--- src/rtl/watch_pkg.sv ---
// Shared limits, reset values and the month-length helper for the watch core.
// Build option: define LEAP_YEAR_EN to give February 29 days when year[1:0] == 0.
package watch_pkg;

  localparam logic [7:0] SEC_MAX   = 8'd59;
  localparam logic [7:0] MIN_MAX   = 8'd59;
  localparam logic [7:0] HOUR_MAX  = 8'd23;
  localparam logic [7:0] MONTH_MAX = 8'd12;

  typedef struct packed {
    logic [7:0] year;
    logic [7:0] month;
    logic [7:0] day;
    logic [7:0] hour;
    logic [7:0] minute;
    logic [7:0] second;
  } cal_t;

  localparam cal_t CAL_RESET = '{year: 8'd0, month: 8'd1, day: 8'd1,
                                 hour: 8'd0, minute: 8'd0, second: 8'd0};

  // Returns 0 for an out-of-range month so callers can treat it as invalid.
  function automatic logic [7:0] days_in_month(input logic [7:0] month,
                                               input logic [7:0] year);
    logic [7:0] d;
    logic       leap;
`ifdef LEAP_YEAR_EN
    leap = ((year & 8'd3) == 8'd0);
`else
    leap = ((year & 8'd0) != 8'd0);
`endif
    case (month)
      8'd1, 8'd3, 8'd5, 8'd7, 8'd8, 8'd10, 8'd12: d = 8'd31;
      8'd4, 8'd6, 8'd9, 8'd11:                    d = 8'd30;
      8'd2:                                       d = leap ? 8'd29 : 8'd28;
      default:                                    d = 8'd0;
    endcase
    return d;
  endfunction

endpackage

--- src/rtl/watch_alarm_ch.sv ---
// One alarm channel: compare time, enable and a latched flag.
// Write clears the flag; a match in a tick cycle sets it; ack clears it (set wins).
module watch_alarm_ch (
  input  logic       clk,
  input  logic       rst,
  input  logic       wr,
  input  logic [7:0] wr_hour,
  input  logic [7:0] wr_minute,
  input  logic [7:0] wr_second,
  input  logic       wr_en,
  input  logic       ack,
  input  logic       match_en,
  input  logic [7:0] cur_hour,
  input  logic [7:0] cur_minute,
  input  logic [7:0] cur_second,
  output logic       flag
);

  logic [7:0] hour_q, hour_d, minute_q, minute_d, second_q, second_d;
  logic       en_q, en_d, flag_q, flag_d;
  logic       hit;

  // Next-state for compare registers and flag
  always_comb begin
    hour_d   = hour_q;
    minute_d = minute_q;
    second_d = second_q;
    en_d     = en_q;
    flag_d   = flag_q;
    hit      = match_en && en_q && (hour_q == cur_hour) &&
               (minute_q == cur_minute) && (second_q == cur_second);
    if (wr) begin
      hour_d   = wr_hour;
      minute_d = wr_minute;
      second_d = wr_second;
      en_d     = wr_en;
      flag_d   = 1'b0;
    end else if (hit) begin
      flag_d = 1'b1;
    end else if (ack) begin
      flag_d = 1'b0;
    end
  end

  // Channel state registers
  always_ff @(posedge clk or negedge rst) begin
    if (!rst) begin
      hour_q   <= '0;
      minute_q <= '0;
      second_q <= '0;
      en_q     <= 1'b0;
      flag_q   <= 1'b0;
    end else begin
      hour_q   <= hour_d;
      minute_q <= minute_d;
      second_q <= second_d;
      en_q     <= en_d;
      flag_q   <= flag_d;
    end
  end

  assign flag = flag_q;

endmodule

--- src/rtl/watch_calendar_alarm.sv ---
// Time-of-day/calendar core: 1 Hz prescaler, carry chain, validated load and
// NUM_ALARM alarm channels. Build option LEAP_YEAR_EN (see watch_pkg).
module watch_calendar_alarm
  import watch_pkg::*;
#(
  parameter  int CLK_HZ    = 50_000_000,
  parameter  int NUM_ALARM = 4,
  parameter  int YEAR_MAX  = 99,
  localparam int SEL_W     = (NUM_ALARM > 1) ? $clog2(NUM_ALARM) : 1
) (
  input  logic                 clk,
  input  logic                 rst,
  input  logic                 run,
  input  logic                 load,
  input  logic [7:0]           set_year,
  input  logic [7:0]           set_month,
  input  logic [7:0]           set_day,
  input  logic [7:0]           set_hour,
  input  logic [7:0]           set_minute,
  input  logic [7:0]           set_second,
  output logic                 load_err,
  output logic [7:0]           year,
  output logic [7:0]           month,
  output logic [7:0]           day,
  output logic [7:0]           hour,
  output logic [7:0]           minute,
  output logic [7:0]           second,
  output logic                 tick_1hz,
  input  logic                 alarm_wr,
  input  logic [SEL_W-1:0]     alarm_sel,
  input  logic [7:0]           alarm_hour,
  input  logic [7:0]           alarm_minute,
  input  logic [7:0]           alarm_second,
  input  logic                 alarm_en_in,
  input  logic [NUM_ALARM-1:0] alarm_ack,
  output logic [NUM_ALARM-1:0] alarm_flag,
  output logic                 alarm_any
);

  localparam int         PW         = (CLK_HZ > 1) ? $clog2(CLK_HZ) : 1;
  localparam logic [PW-1:0] PRESC_LAST = PW'(CLK_HZ - 1);
  localparam logic [7:0] YEAR_MAX_B = 8'(YEAR_MAX);

  cal_t          cal_q, cal_d, inc_cal, set_cal;
  logic [PW-1:0] presc_q, presc_d;
  logic          tick_q, tick_d, lerr_q, lerr_d;
  logic          wrap, load_ok;
  logic [7:0]    dim_cur, dim_set;
  logic [NUM_ALARM-1:0] flag_w;

  // Calendar value one second after the current one (ripple carry)
  always_comb begin
    inc_cal = cal_q;
    dim_cur = days_in_month(cal_q.month, cal_q.year);
    if (cal_q.second < SEC_MAX) begin
      inc_cal.second = cal_q.second + 8'd1;
    end else begin
      inc_cal.second = '0;
      if (cal_q.minute < MIN_MAX) begin
        inc_cal.minute = cal_q.minute + 8'd1;
      end else begin
        inc_cal.minute = '0;
        if (cal_q.hour < HOUR_MAX) begin
          inc_cal.hour = cal_q.hour + 8'd1;
        end else begin
          inc_cal.hour = '0;
          if (cal_q.day < dim_cur) begin
            inc_cal.day = cal_q.day + 8'd1;
          end else begin
            inc_cal.day = 8'd1;
            if (cal_q.month < MONTH_MAX) begin
              inc_cal.month = cal_q.month + 8'd1;
            end else begin
              inc_cal.month = 8'd1;
              inc_cal.year  = (cal_q.year < YEAR_MAX_B) ? cal_q.year + 8'd1 : '0;
            end
          end
        end
      end
    end
  end

  // Load field validation
  always_comb begin
    set_cal = '{year: set_year, month: set_month, day: set_day,
                hour: set_hour, minute: set_minute, second: set_second};
    dim_set = days_in_month(set_month, set_year);
    load_ok = (set_month >= 8'd1) && (set_month <= MONTH_MAX) &&
              (set_day >= 8'd1) && (set_day <= dim_set) &&
              (set_hour <= HOUR_MAX) && (set_minute <= MIN_MAX) &&
              (set_second <= SEC_MAX) && (set_year <= YEAR_MAX_B);
  end

  // Prescaler, time update and load arbitration (valid load beats the wrap)
  always_comb begin
    cal_d   = cal_q;
    presc_d = presc_q;
    tick_d  = 1'b0;
    lerr_d  = 1'b0;
    wrap    = run && (presc_q == PRESC_LAST);
    if (load && load_ok) begin
      cal_d   = set_cal;
      presc_d = '0;
    end else begin
      lerr_d = load;
      if (wrap) begin
        presc_d = '0;
        cal_d   = inc_cal;
        tick_d  = 1'b1;
      end else if (run) begin
        presc_d = presc_q + 1'b1;
      end
    end
  end

  // Core state registers
  always_ff @(posedge clk or negedge rst) begin
    if (!rst) begin
      cal_q   <= CAL_RESET;
      presc_q <= '0;
      tick_q  <= 1'b0;
      lerr_q  <= 1'b0;
    end else begin
      cal_q   <= cal_d;
      presc_q <= presc_d;
      tick_q  <= tick_d;
      lerr_q  <= lerr_d;
    end
  end

  for (genvar i = 0; i < NUM_ALARM; i++) begin : g_ch
    logic wr_i;
    assign wr_i = alarm_wr && (alarm_sel == SEL_W'(i));
    watch_alarm_ch u_ch (
      .clk        (clk),
      .rst        (rst),
      .wr         (wr_i),
      .wr_hour    (alarm_hour),
      .wr_minute  (alarm_minute),
      .wr_second  (alarm_second),
      .wr_en      (alarm_en_in),
      .ack        (alarm_ack[i]),
      .match_en   (tick_q),
      .cur_hour   (cal_q.hour),
      .cur_minute (cal_q.minute),
      .cur_second (cal_q.second),
      .flag       (flag_w[i])
    );
  end

  assign year       = cal_q.year;
  assign month      = cal_q.month;
  assign day        = cal_q.day;
  assign hour       = cal_q.hour;
  assign minute     = cal_q.minute;
  assign second     = cal_q.second;
  assign tick_1hz   = tick_q;
  assign load_err   = lerr_q;
  assign alarm_flag = flag_w;
  assign alarm_any  = |flag_w;

endmodule

--- config.mk ---
export PLATFORM = ihp-sg13g2
export DESIGN_NAME = watch_calendar_alarm
export DESIGN_NICKNAME = d
export VERILOG_FILES = /design/src/rtl/watch_pkg.sv /design/src/rtl/watch_alarm_ch.sv /design/src/rtl/watch_calendar_alarm.sv
export SDC_FILE = /design/constraint.sdc
export NUM_CORES = 1
export LEC_CHECK = 0
export ABC_AREA = 0
export ABC_CLOCK_PERIOD_IN_PS = 1780
export BUFFER_PORTS_ARGS = -buffer_cell sg13g2_buf_2
export CAP_MARGIN = 20
export CORE_MARGIN = 18
export CORE_UTILIZATION = 50
export DETAILED_ROUTE_END_ITERATION = 7
export GPL_ROUTABILITY_DRIVEN = 0
export PLACE_DENSITY = 0.71
export SYNTH_ARGS = -nofsm -noshare
export SYNTH_HDL_FRONTEND = slang
export SYNTH_SLANG_ARGS = --single-unit
--- constraint.sdc ---
create_clock -name clk -period 1.78 [get_ports clk]
set_clock_uncertainty 0.1 [all_clocks]
set_input_delay 0.089 -clock clk [delete_from_list [all_inputs] [get_ports clk]]
set_output_delay 0.089 -clock clk [all_outputs]
set_load 0.01 [all_outputs]
==> flow_summary.yaml, run 1 <==
run_status:
  status: "finished with violations"
  failed_checks: "max-fanout violations"
yosys:
  synth_cell_types: 31
  synthCells: 864
  ys_ff_latch: 165
  synthesis.area_sq_um: 15950
  avgSynthCellArea_sq_um: 18.46
  synth-seq-area-share_pct: 50.67
  yosys_warnings: 1
  synth_flop_cell: "dfrbpq_1"
global_route:
  track_usage_pct: 9.947
  metal3_usage_pct: 16.09
  grt_pass1_wl_microns: 52720
  busiest_layer: "Metal2"
  grt_max_degree: 17
  grt_pass1_vias: 7626
  antenna_found_initial: 0
  grtUsagemetal2_pct: 24.35
  grt_overflow: 0
  grtUsagemetal4_pct: 0.2120
min_path:
  hp-class: "in -> reg"
  hold_depth: 6
layout:
  regArea_sq_um: 8083
  final_area_sq_um: 20130
  n_antenna_cell: 0
  fin_nets: 1234
  multi_input_area_sq_um: 7091
  final_cell_count_no_fill: 1153
  syn2layout_area_growth_pct: 26.18
  fill_cells: 1515
  final_cell_mix: "dfrbpq_1 (165), buf_2 (139), mux2_1 (118)"
  final_common_cell: "dfrbpq_1"
  drive_gt1_share_pct: 17.61
  final_util_pct: 63.62
die:
  die-area_sq_um: 46060
  tap_cells: 0
  pin_count: 139
  rows: 47
  die_w_microns: 214.6
  initial_core_util_pct: 50.42
  die_height_microns: 214.6
  core_sq_um: 31640
setup_path:
  cp_cell_sequence: "nand4_1, nor4_2, buf_2, nand3_1, buf_4, or4_1, a221oi_1, a21o_1"
  r2r_cells: 8
  rrSetupSlack_ps: 110
  cp_num_buf_inv: 2
  cp-start-kind: "register"
  cpPeakStageDelay_ps: 210
  crit_type: "reg -> reg"
  cp.depth: 8
  path_max_fanout: 3
  cpMaxStageDelayCell: "or4_1"
  critPathArrivalTime_ps: 1820
  cp-end-kind: "register"
  required_ps: 1930
  crit_family: "simple AND/OR/NAND/NOR gates"
clock_tree:
  h-tree-depth: 5
  cts.sinks: 165
  cts_buffers: 49
  clk_path_buf_depth: 3
  cts_tree: "done"
  root_buffer: "buf_8"
  worstSkewPairLatency_ps: 370
  clk_pin_slew_ps: 30
power_and_ir_drop:
  ir_drop_v: 0.006492
  powerDensity_nw_per_um2: 524.4
  p_leak_nw: 881.3
routing:
  firstDrtPassIters: 4
  drcViolationCount: 0
  ant_nets: 0
  vias: 7299
  wl_per_cell_microns: 29.93
  drt_iter0_drc: 413
  vias_per_cell: 6.330
  routed_wl_microns: 34510
job:
  max-cap-violations: 0
sta:
  final_hold_viol_count: 0
  fmax_mhz: 599.4
  maxSlewHeadroom_pct: 82.56
  finalCritPeriodShare_pct: 93.72
  worst_pin_slew_ps: 437.2
  rsz0062_at_grt: "no"
  slew_viol_final: 0
  period_needed_ps: 1668
  hold_ws_ps: 80.29
  drv_fanout: 1
  setup_ws_ps: 111.8
  finalSetupViolCount: 0
place:
  dpl_cell_area_sq_um: 17340
  hpwl_microns: 26130
  pre_cts_slack_ps: -7.135
  placedCellCount: 1024
  port_buffers: 123
Yosys cell counts, drive strengths merged, types with 8 or more instances:
cell type  number  share of area [%]
a21oi          36                2.0
a22oi          13               0.88
and2           13               0.74
and3            9               0.72
and4            8               0.73
buf            79                3.9
dfrbpq        165                 51
inv            32                1.1
mux2          118                 13
nand2          43                2.0
nand2b         10               0.57
nand3          31                1.8
nand4          35                2.4
nor2           50                2.3
nor2b          11               0.63
nor3           20                1.1
nor4           36                2.7
o21ai          40                2.3
xnor2          56                5.1
xor2           31                2.8
final timing paths:
kind / end / startpoint
setup / recovery: year[6]$_DFFE_PN0P_ / presc_q[5]$_DFFE_PN0P_
hold / removal: minute[4]$_DFFE_PN0P_ / set_month[7]
setup reg to reg: year[6]$_DFFE_PN0P_ / presc_q[5]$_DFFE_PN0P_
hold reg to reg: presc_q[17]$_DFFE_PN0P_ / presc_q[17]$_DFFE_PN0P_
max in group asynchronous: g_ch[3].u_ch.flag$_DFFE_PN0P_ / rst
min in group asynchronous: g_ch[2].u_ch.minute_q[2]$_DFFE_PN0P_ / rst
cells by family (layout without fill, tap and decap cells):
| family | after synthesis | count (layout) | share of synthesized area (%) |
|---|---|---|---|
| compound gates | 98 | 98 | 5.957 |
| flops | 165 | 165 | 50.67 |
| buf+inv | 111 | 386 | 5.016 |
| mux | 118 | 118 | 13.42 |
| xor+xnor | 87 | 87 | 7.917 |
| simple gates | 284 | 284 | 16.97 |
| other cells | 1 | 15 | 0.04550 |
power breakdown:
| part | switching, mW | total, mW | internal (mW) |
|---|---|---|---|
| clock | 1.21 | 3.88 | 2.67 |
| sequential | 0.204 | 5.80 | 5.59 |
| combinational | 0.355 | 0.877 | 0.522 |
through the flow:
step	setup TNS, ps	power (mW)
2_1_floorplan	0	6.283
3_3_place_gp	0	6.573
3_5_place_dp	-7.135	6.601
4_1_cts	0	10.57
5_1_grt	0	10.85
6_report	0	10.56
metal layers:
metal	wire, microns	part of all wire (%)
Metal3	15470	45
Metal5	40	0.12
Metal2	18280	53
Metal4	722	2.1
repair_timing:
action | in CTS | in global routing
cloned | 0 | 0
setup endpoints to repair | 1 | 35
gates resized for setup | 0 | 5
setup buffers | 2 | 4
hold buffers | 69 | 0
pin swaps | 0 | 6
hold endpoints to repair | 147 | 0
worst register-to-register path: stages (launching register included):
cell,delay [ps]
dfrbpq_1,200
nand4_1,200
nor4_2,190
buf_2,140
nand3_1,160
buf_4,130
or4_1,210
a221oi_1,130
a21o_1,100
sequential cells by signal, indices dropped and copies added, names as in the netlist:
name                flops
g_ch.u_ch.hour_q       32
g_ch.u_ch.minute_q     32
g_ch.u_ch.second_q     32
presc_q                26
year                    7
minute                  6
second                  6
day                     5
hour                    5
g_ch.u_ch.en_q          4
g_ch.u_ch.flag          4
month                   4
load_err                1
tick_1hz                1
area by class of cell:
type                    instances  area share, %
flip-flops and latches        165          40.16
clock buffers                  49          7.473
multi-input cells             587          35.23
repair buffers                300          15.60
inverters                      32         0.8653
clock inverters                 5         0.1352
tie cells                      15         0.5408
No activity file was read; power rests on OpenSTA's default activity.
==> run 2, diff against run 1 <==
Settings changed: SYNTH_HIERARCHICAL set to 1.
==> run 2 against run 1 <==
Against the previous run: the run still ends with max-fanout violations unresolved; register-to-register slack about the same; total power up 0.92%; routed wire length up 1.7%; non-clock buffer count up 8; area after synthesis up 2.3%; critical path depth unchanged; utilization up 1.3 points; cell count up 6.2%; sequential power about the same; worst hold slack worse by 73 ps; combinational power up 4.9%; die area up 1.9%; critical endpoint is now hour[0]$_DFFE_PN0P_; highest routed layer unchanged.
==> flow_summary.yaml, run 2 <==
run_status:
  status: "finished with violations"
  failed_checks: "max-fanout violations"
clock_tree:
  clk_path_buf_depth: 3
  clk_pin_slew_ps: 30
  h-tree-depth: 5
  cts.sinks: 165
  cts_buffers: 49
  root_buffer: "buf_8"
  cts_tree: "done"
  worstSkewPairLatency_ps: 380
global_route:
  grt_overflow: 0
  track_usage_pct: 9.905
  grt_max_degree: 17
  antenna_found_initial: 0
  grt_pass1_vias: 7852
  grt_pass1_wl_microns: 54540
setup_path:
  path_max_fanout: 8
  cp_cell_sequence: "nand3_1, nor4_2, buf_2, nand4_1, buf_1, nor2_2, mux2_1, mux2_1"
  r2r_cells: 8
  worstSetupStartpoint: "presc_q[17]$_DFFE_PN0P_"
  r2r_start: "presc_q[17]$_DFFE_PN0P_"
  rrSetupSlack_ps: 110
  cpMaxStageDelayCell: "dfrbpq_1"
  cpPeakStageDelay_ps: 220
  endpoint: "hour[0]$_DFFE_PN0P_"
  cp.depth: 8
  critPathArrivalTime_ps: 1820
  cpMostUsedCell: "mux2_1"
  r2r-end: "hour[0]$_DFFE_PN0P_"
  crit_type: "reg -> reg"
  cp_num_buf_inv: 2
  cp-start-kind: "register"
  required_ps: 1930
  crit_family: "simple AND/OR/NAND/NOR gates"
  cp-end-kind: "register"
layout:
  final_cell_mix: "dfrbpq_1 (165), buf_2 (136), mux2_1 (113)"
  fill_cells: 1511
  n_antenna_cell: 0
  drive_gt1_share_pct: 16.34
  final_area_sq_um: 20750
  reg_top3: "g_ch.u_ch/hour_q (32), g_ch.u_ch/minute_q (32), g_ch.u_ch/second_q (32)"
  syn2layout_area_growth_pct: 27.19
  fin_nets: 1305
  final_util_pct: 64.87
  final_common_cell: "dfrbpq_1"
place:
  port_buffers: 123
  dpl_cell_area_sq_um: 18010
  hpwl_microns: 26070
routing:
  drcViolationCount: 0
  ant_nets: 0
  firstDrtPassIters: 4
  vias: 7478
  vias_per_cell: 6.109
  wl_per_cell_microns: 28.68
  routed_wl_microns: 35110
  drt_iter0_drc: 364
power_and_ir_drop:
  pwr-share-seq_pct: 54.7
  p_sw_mw: 1.825
  p_int_mw: 8.828
  powerDensity_nw_per_um2: 513.5
  ir_drop_v: 0.01057
  clkPwrFrac_pct: 36.7
  p_total_mw: 10.65
  p_leak_nw: 862.2
  combPwrFrac_pct: 8.6
  sw_frac_of_total_pct: 17.13
yosys:
  synth_area_leader_cell: "dfrbpq_1"
  synth-seq-area-share_pct: 49.56
  synth_cell_types: 34
  yosys_warnings: 7
  synthesis.area_sq_um: 16310
  ys_top_cells_by_count: "dfrbpq_1 (165), mux2_1 (113), xnor2_1 (105)"
  yosysMostFrequentCell: "dfrbpq_1"
  netlist.area_leader.share_pct: 49.56
  synth.area.top_cells: "dfrbpq_1 (50%), mux2_1 (13%), xnor2_1 (9.3%), nand4_1 (3.1%), o21ai_1 (2.2%)"
  ys_ff_latch: 165
  synth_flop_cell: "dfrbpq_1"
  synthCells: 882
  avgSynthCellArea_sq_um: 18.49
sta:
  maxSlewHeadroom_pct: 79.18
  final_hold_viol_count: 0
  finalSetupViolCount: 0
  rsz0062_at_grt: "no"
  worst_pin_slew_ps: 522.1
  finalCritPeriodShare_pct: 93.74
  drv_fanout: 1
  slew_viol_final: 0
  fmax_mhz: 599.3
  period_needed_ps: 1669
die:
  pin_count: 139
  die_height_microns: 216.6
  initial_core_util_pct: 51.01
  tap_cells: 0
  core_sq_um: 31980
  die-area_sq_um: 46920
  rows: 47
  die_w_microns: 216.6
min_path:
  hp-class: "in -> async"
job:
  max-cap-violations: 0
[run 2: cell types whose count changed in the layout (fill, tap and decap cells not counted), moves of 14 or more]
| cell | delta |
|---|---|
| xnor2_1 | +49 |
| tielo | +28 |
| xor2_1 | -18 |
| inv_1 | +17 |
| nor3_1 | +17 |
| buf_1 | +16 |
| nand2_1 | -14 |
[run 2: metal layers]
layer / routed length, microns / up-vias / global-route usage (%) / part of all wire (%)
Metal1: - / 3864 / - / -
Metal2: 18260 / 3442 / 24.59 / 52
Metal3: 15860 / 168 / 15.75 / 45
Metal4: 985 / 4 / 0.2885 / 2.8
Metal5: 5 / - / 0 / 0.014
[run 2: timing repair]
| item | in CTS | in global routing |
|---|---|---|
| gates resized for setup | 0 | 1 |
| endpoints found under the hold margin | 139 | 0 |
| pin swaps | 2 | 3 |
| hold buffers | 67 | 0 |
| setup buffers | 5 | 6 |
| endpoints found under the setup margin | 5 | 28 |
[run 2: worst min path at each step]
stage                                                 to  slack, ps
finish                               hour[1]$_DFFE_PN0P_          8
floorplan                             load_err$_DFF_PN0_         80
CTS                 g_ch[1].u_ch/second_q[2]$_DFFE_PN0P_          9
detailed placement                    load_err$_DFF_PN0_        150
global placement                      load_err$_DFF_PN0_        150
global route                         hour[1]$_DFFE_PN0P_          3
[run 2: stage by stage]
step	setup WS, ps	hold WS, ps	TNS, ps	std cells
finish	111.4	7.609	0	1224
floorplan	140.9	79.13	0	924
detailed placement	-30.72	150.0	-76.62	1092
CTS	8.164	8.703	0	1218
global route	7.391	2.648	0	1224
global placement	42.20	147.0	0	1092
[run 2: worst min-delay path: stages]
cell	delay [ps]
buf_2	70
buf_8	80
buf_1	100
[run 2: final cells by class]
| type | count | area, sq um | area share [%] |
|---|---|---|---|
| timing repair buffer | 308 | 3135 | 15.11 |
| sequential | 165 | 8083 | 38.96 |
| inverter | 49 | 266.7 | 1.286 |
| clock inverter | 5 | 27.22 | 0.1312 |
| multi-input combinational | 605 | 7417 | 35.75 |
| clock buffer | 49 | 1504 | 7.250 |
| tie | 43 | 312.1 | 1.504 |
[run 2: power groups by stage]
stage / clock [mW] / combinational, mW / sequential, mW
2_1_floorplan: 0 / 0.578 / 5.79
3_3_place_gp: 0 / 0.805 / 5.84
3_5_place_dp: 0 / 0.818 / 5.86
4_1_cts: 3.93 / 0.918 / 5.82
5_1_grt: 4.10 / 1.00 / 5.86
6_report: 3.91 / 0.920 / 5.82
[run 2: cell families (layout without fill, tap and decap cells)]
family          after synthesis  count (layout)  synth area share [%]
compound gates              104             104                 6.325
xor+xnor                    118             118                 10.50
buf+inv                     111             411                 4.928
flops                       165             165                 49.56
mux                         117             117                 13.06
other cells                   1              43               0.04450
simple gates                266             266                 15.58
==> run 3, diff against run 2 <==
Settings changed: CELL_PAD_IN_SITES_DETAIL_PLACEMENT set to 1, CELL_PAD_IN_SITES_GLOBAL_PLACEMENT set to 2, CORE_UTILIZATION 50 to 39, PLACE_DENSITY 0.71 to 0.79.
==> run 3 against run 2 <==
Against the previous run: the run still ends with max-fanout violations unresolved; die area rose by 23%; utilization fell by 14 points; non-clock buffer count rose by 3; flip-flop and latch count did not move; global-route usage fell by 1.3 points; via count fell by 1.2%; first-iteration DRC count fell by 2.7%; routed wire length rose by 6.6%; register-to-register slack barely moved; critical path type unchanged; final area rose by 0.16%; total power fell by 0.14%; largest cell class unchanged.
==> flow_summary.yaml, run 3 (synthesized netlist as in run 2, its figures left out) <==
run_status:
  status: "finished with violations"
  failed_checks: "max-fanout violations"
setup_path:
  endpoint: "year[4]$_DFFE_PN0P_"
  cp-start-kind: "register"
  cpMaxStageDelayCell: "dfrbpq_1"
  rrSetupSlack_ps: 120
  r2r-end: "year[4]$_DFFE_PN0P_"
  r2r_start: "minute[3]$_DFFE_PN0P_"
  worstSetupStartpoint: "minute[3]$_DFFE_PN0P_"
  critPathArrivalTime_ps: 1800
  path_max_fanout: 7
  required_ps: 1920
  cpPeakStageDelay_ps: 240
  crit_type: "reg -> reg"
  r2r_cells: 9
  cp_cell_sequence: "nand4_1, a221oi_1, buf_1, nand3_1, buf_1, nor3_2, buf_8, a21o_1, a22oi_1"
  cpMostUsedCell: "buf_1"
  cp-end-kind: "register"
layout:
  fin_nets: 1308
  final_cell_mix: "dfrbpq_1 (165), buf_2 (138), mux2_1 (113)"
  final_common_cell: "dfrbpq_1"
  fill_cells: 2636
  syn2layout_area_growth_pct: 27.39
  final_area_sq_um: 20780
  reg_top3: "g_ch.u_ch/hour_q (32), g_ch.u_ch/minute_q (32), g_ch.u_ch/second_q (32)"
  multi_input_area_sq_um: 7428
  drive_gt1_share_pct: 16.71
  regArea_sq_um: 8083
  final_cell_count_no_fill: 1227
  final_util_pct: 50.84
  n_antenna_cell: 0
sta:
  period_needed_ps: 1656
  slew_viol_final: 0
  final_hold_viol_count: 0
  drv_fanout: 1
  finalCritPeriodShare_pct: 93.04
  worst_pin_slew_ps: 371.0
  finalSetupViolCount: 0
  fmax_mhz: 603.8
  maxSlewHeadroom_pct: 85.20
global_route:
  antenna_found_initial: 0
  grt_max_degree: 17
  track_usage_pct: 8.638
  grt_pass1_vias: 8124
  grt_overflow: 0
  grt_pass1_wl_microns: 57830
job:
  max-cap-violations: 0
clock_tree:
  cts_tree: "done"
  clk_path_buf_depth: 3
  worstSkewPairLatency_ps: 370
  clk_pin_slew_ps: 30
  cts_buffers: 49
  root_buffer: "buf_8"
  cts.sinks: 165
  h-tree-depth: 5
power_and_ir_drop:
  p_leak_nw: 1291
  powerDensity_nw_per_um2: 512.0
  ir_drop_v: 0.007925
routing:
  firstDrtPassIters: 4
  routed_wl_microns: 37410
  vias_per_cell: 6.021
  ant_nets: 0
  vias: 7388
  wl_per_cell_microns: 30.49
  drt_iter0_drc: 354
  drcViolationCount: 0
die:
  die-area_sq_um: 57850
  pin_count: 139
  tap_cells: 0
  die_w_microns: 240.5
  rows: 53
  core_sq_um: 40870
  die_height_microns: 240.5
  initial_core_util_pct: 39.91
min_path:
  hp-class: "in -> async"
place:
  port_buffers: 123
  dpl_cell_area_sq_um: 18120
  hpwl_microns: 29220
  placedCellCount: 1104
## run 3: cell types whose count changed in the layout (fill, tap and decap cells not counted), sizes merged
cell / change
buf: +6
dlygate4sd3: -3
## run 3: power by group
part | internal (mW) | total (mW) | switching [mW]
sequential | 5.59 | 5.82 | 0.224
combinational | 0.564 | 0.928 | 0.363
clock | 2.67 | 3.90 | 1.22
## run 3: cell type report
class	instances	area share [%]
clock buffer	49	7.239
clock inverter	5	0.1310
inverter	49	1.284
multi-input combinational	605	35.75
sequential	165	38.90
tie	43	1.502
timing repair buffer	311	15.19
## run 3: timing repair
item                                    CTS  global route
pin swaps                                 0             4
endpoints found under the setup margin    1            17
gates cloned                              0             0
setup buffers                             0             5
hold buffers                             64             0
endpoints found under the hold margin   141             0
gates resized for setup                   1             1
## run 3: worst min path at each step
| stage | from | slack (ps) | cells after the start | end |
|---|---|---|---|---|
| final | rst | 8 | 2 | hour[2]$_DFFE_PN0P_ |
| after global routing | rst | 10 | 2 | hour[1]$_DFFE_PN0P_ |
| after CTS | rst | 3 | 2 | hour[2]$_DFFE_PN0P_ |
| after detailed placement | load | 150 | 2 | load_err$_DFF_PN0_ |
| after global placement | load | 150 | 2 | load_err$_DFF_PN0_ |
| after floorplan | load | 80 | 1 | load_err$_DFF_PN0_ |
## run 3: critical path: cells and delay by family (launching register included)
family | cells | cell delay [ps]
AO/OA/AOI/OAI | 3 | 330
flip-flops | 1 | 240
AND/OR/NAND/NOR | 3 | 450
buffers and inverters | 3 | 420
## run 3: stage by stage
step	worst slack, ps	hold WS, ps	total power [mW]	setup TNS [ps]
final	123.9	7.528	10.64	0
after global routing	-0.4077	10.84	10.99	-0.4077
after CTS	10.28	2.863	10.69	0
after detailed placement	16.33	149.1	6.692	0
after global placement	59.06	149.6	6.659	0
after floorplan	140.9	79.13	6.372	0
## run 3: layer usage
layer | wire length (microns) | part of all wire [%] | GRT usage, % | vias up
Metal1 | - | - | - | 3855
Metal2 | 20250 | 54 | 21.61 | 3449
Metal3 | 16650 | 45 | 13.78 | 84
Metal4 | 507 | 1.4 | 0 | 0
Metal5 | 0 | 0 | 0 | -
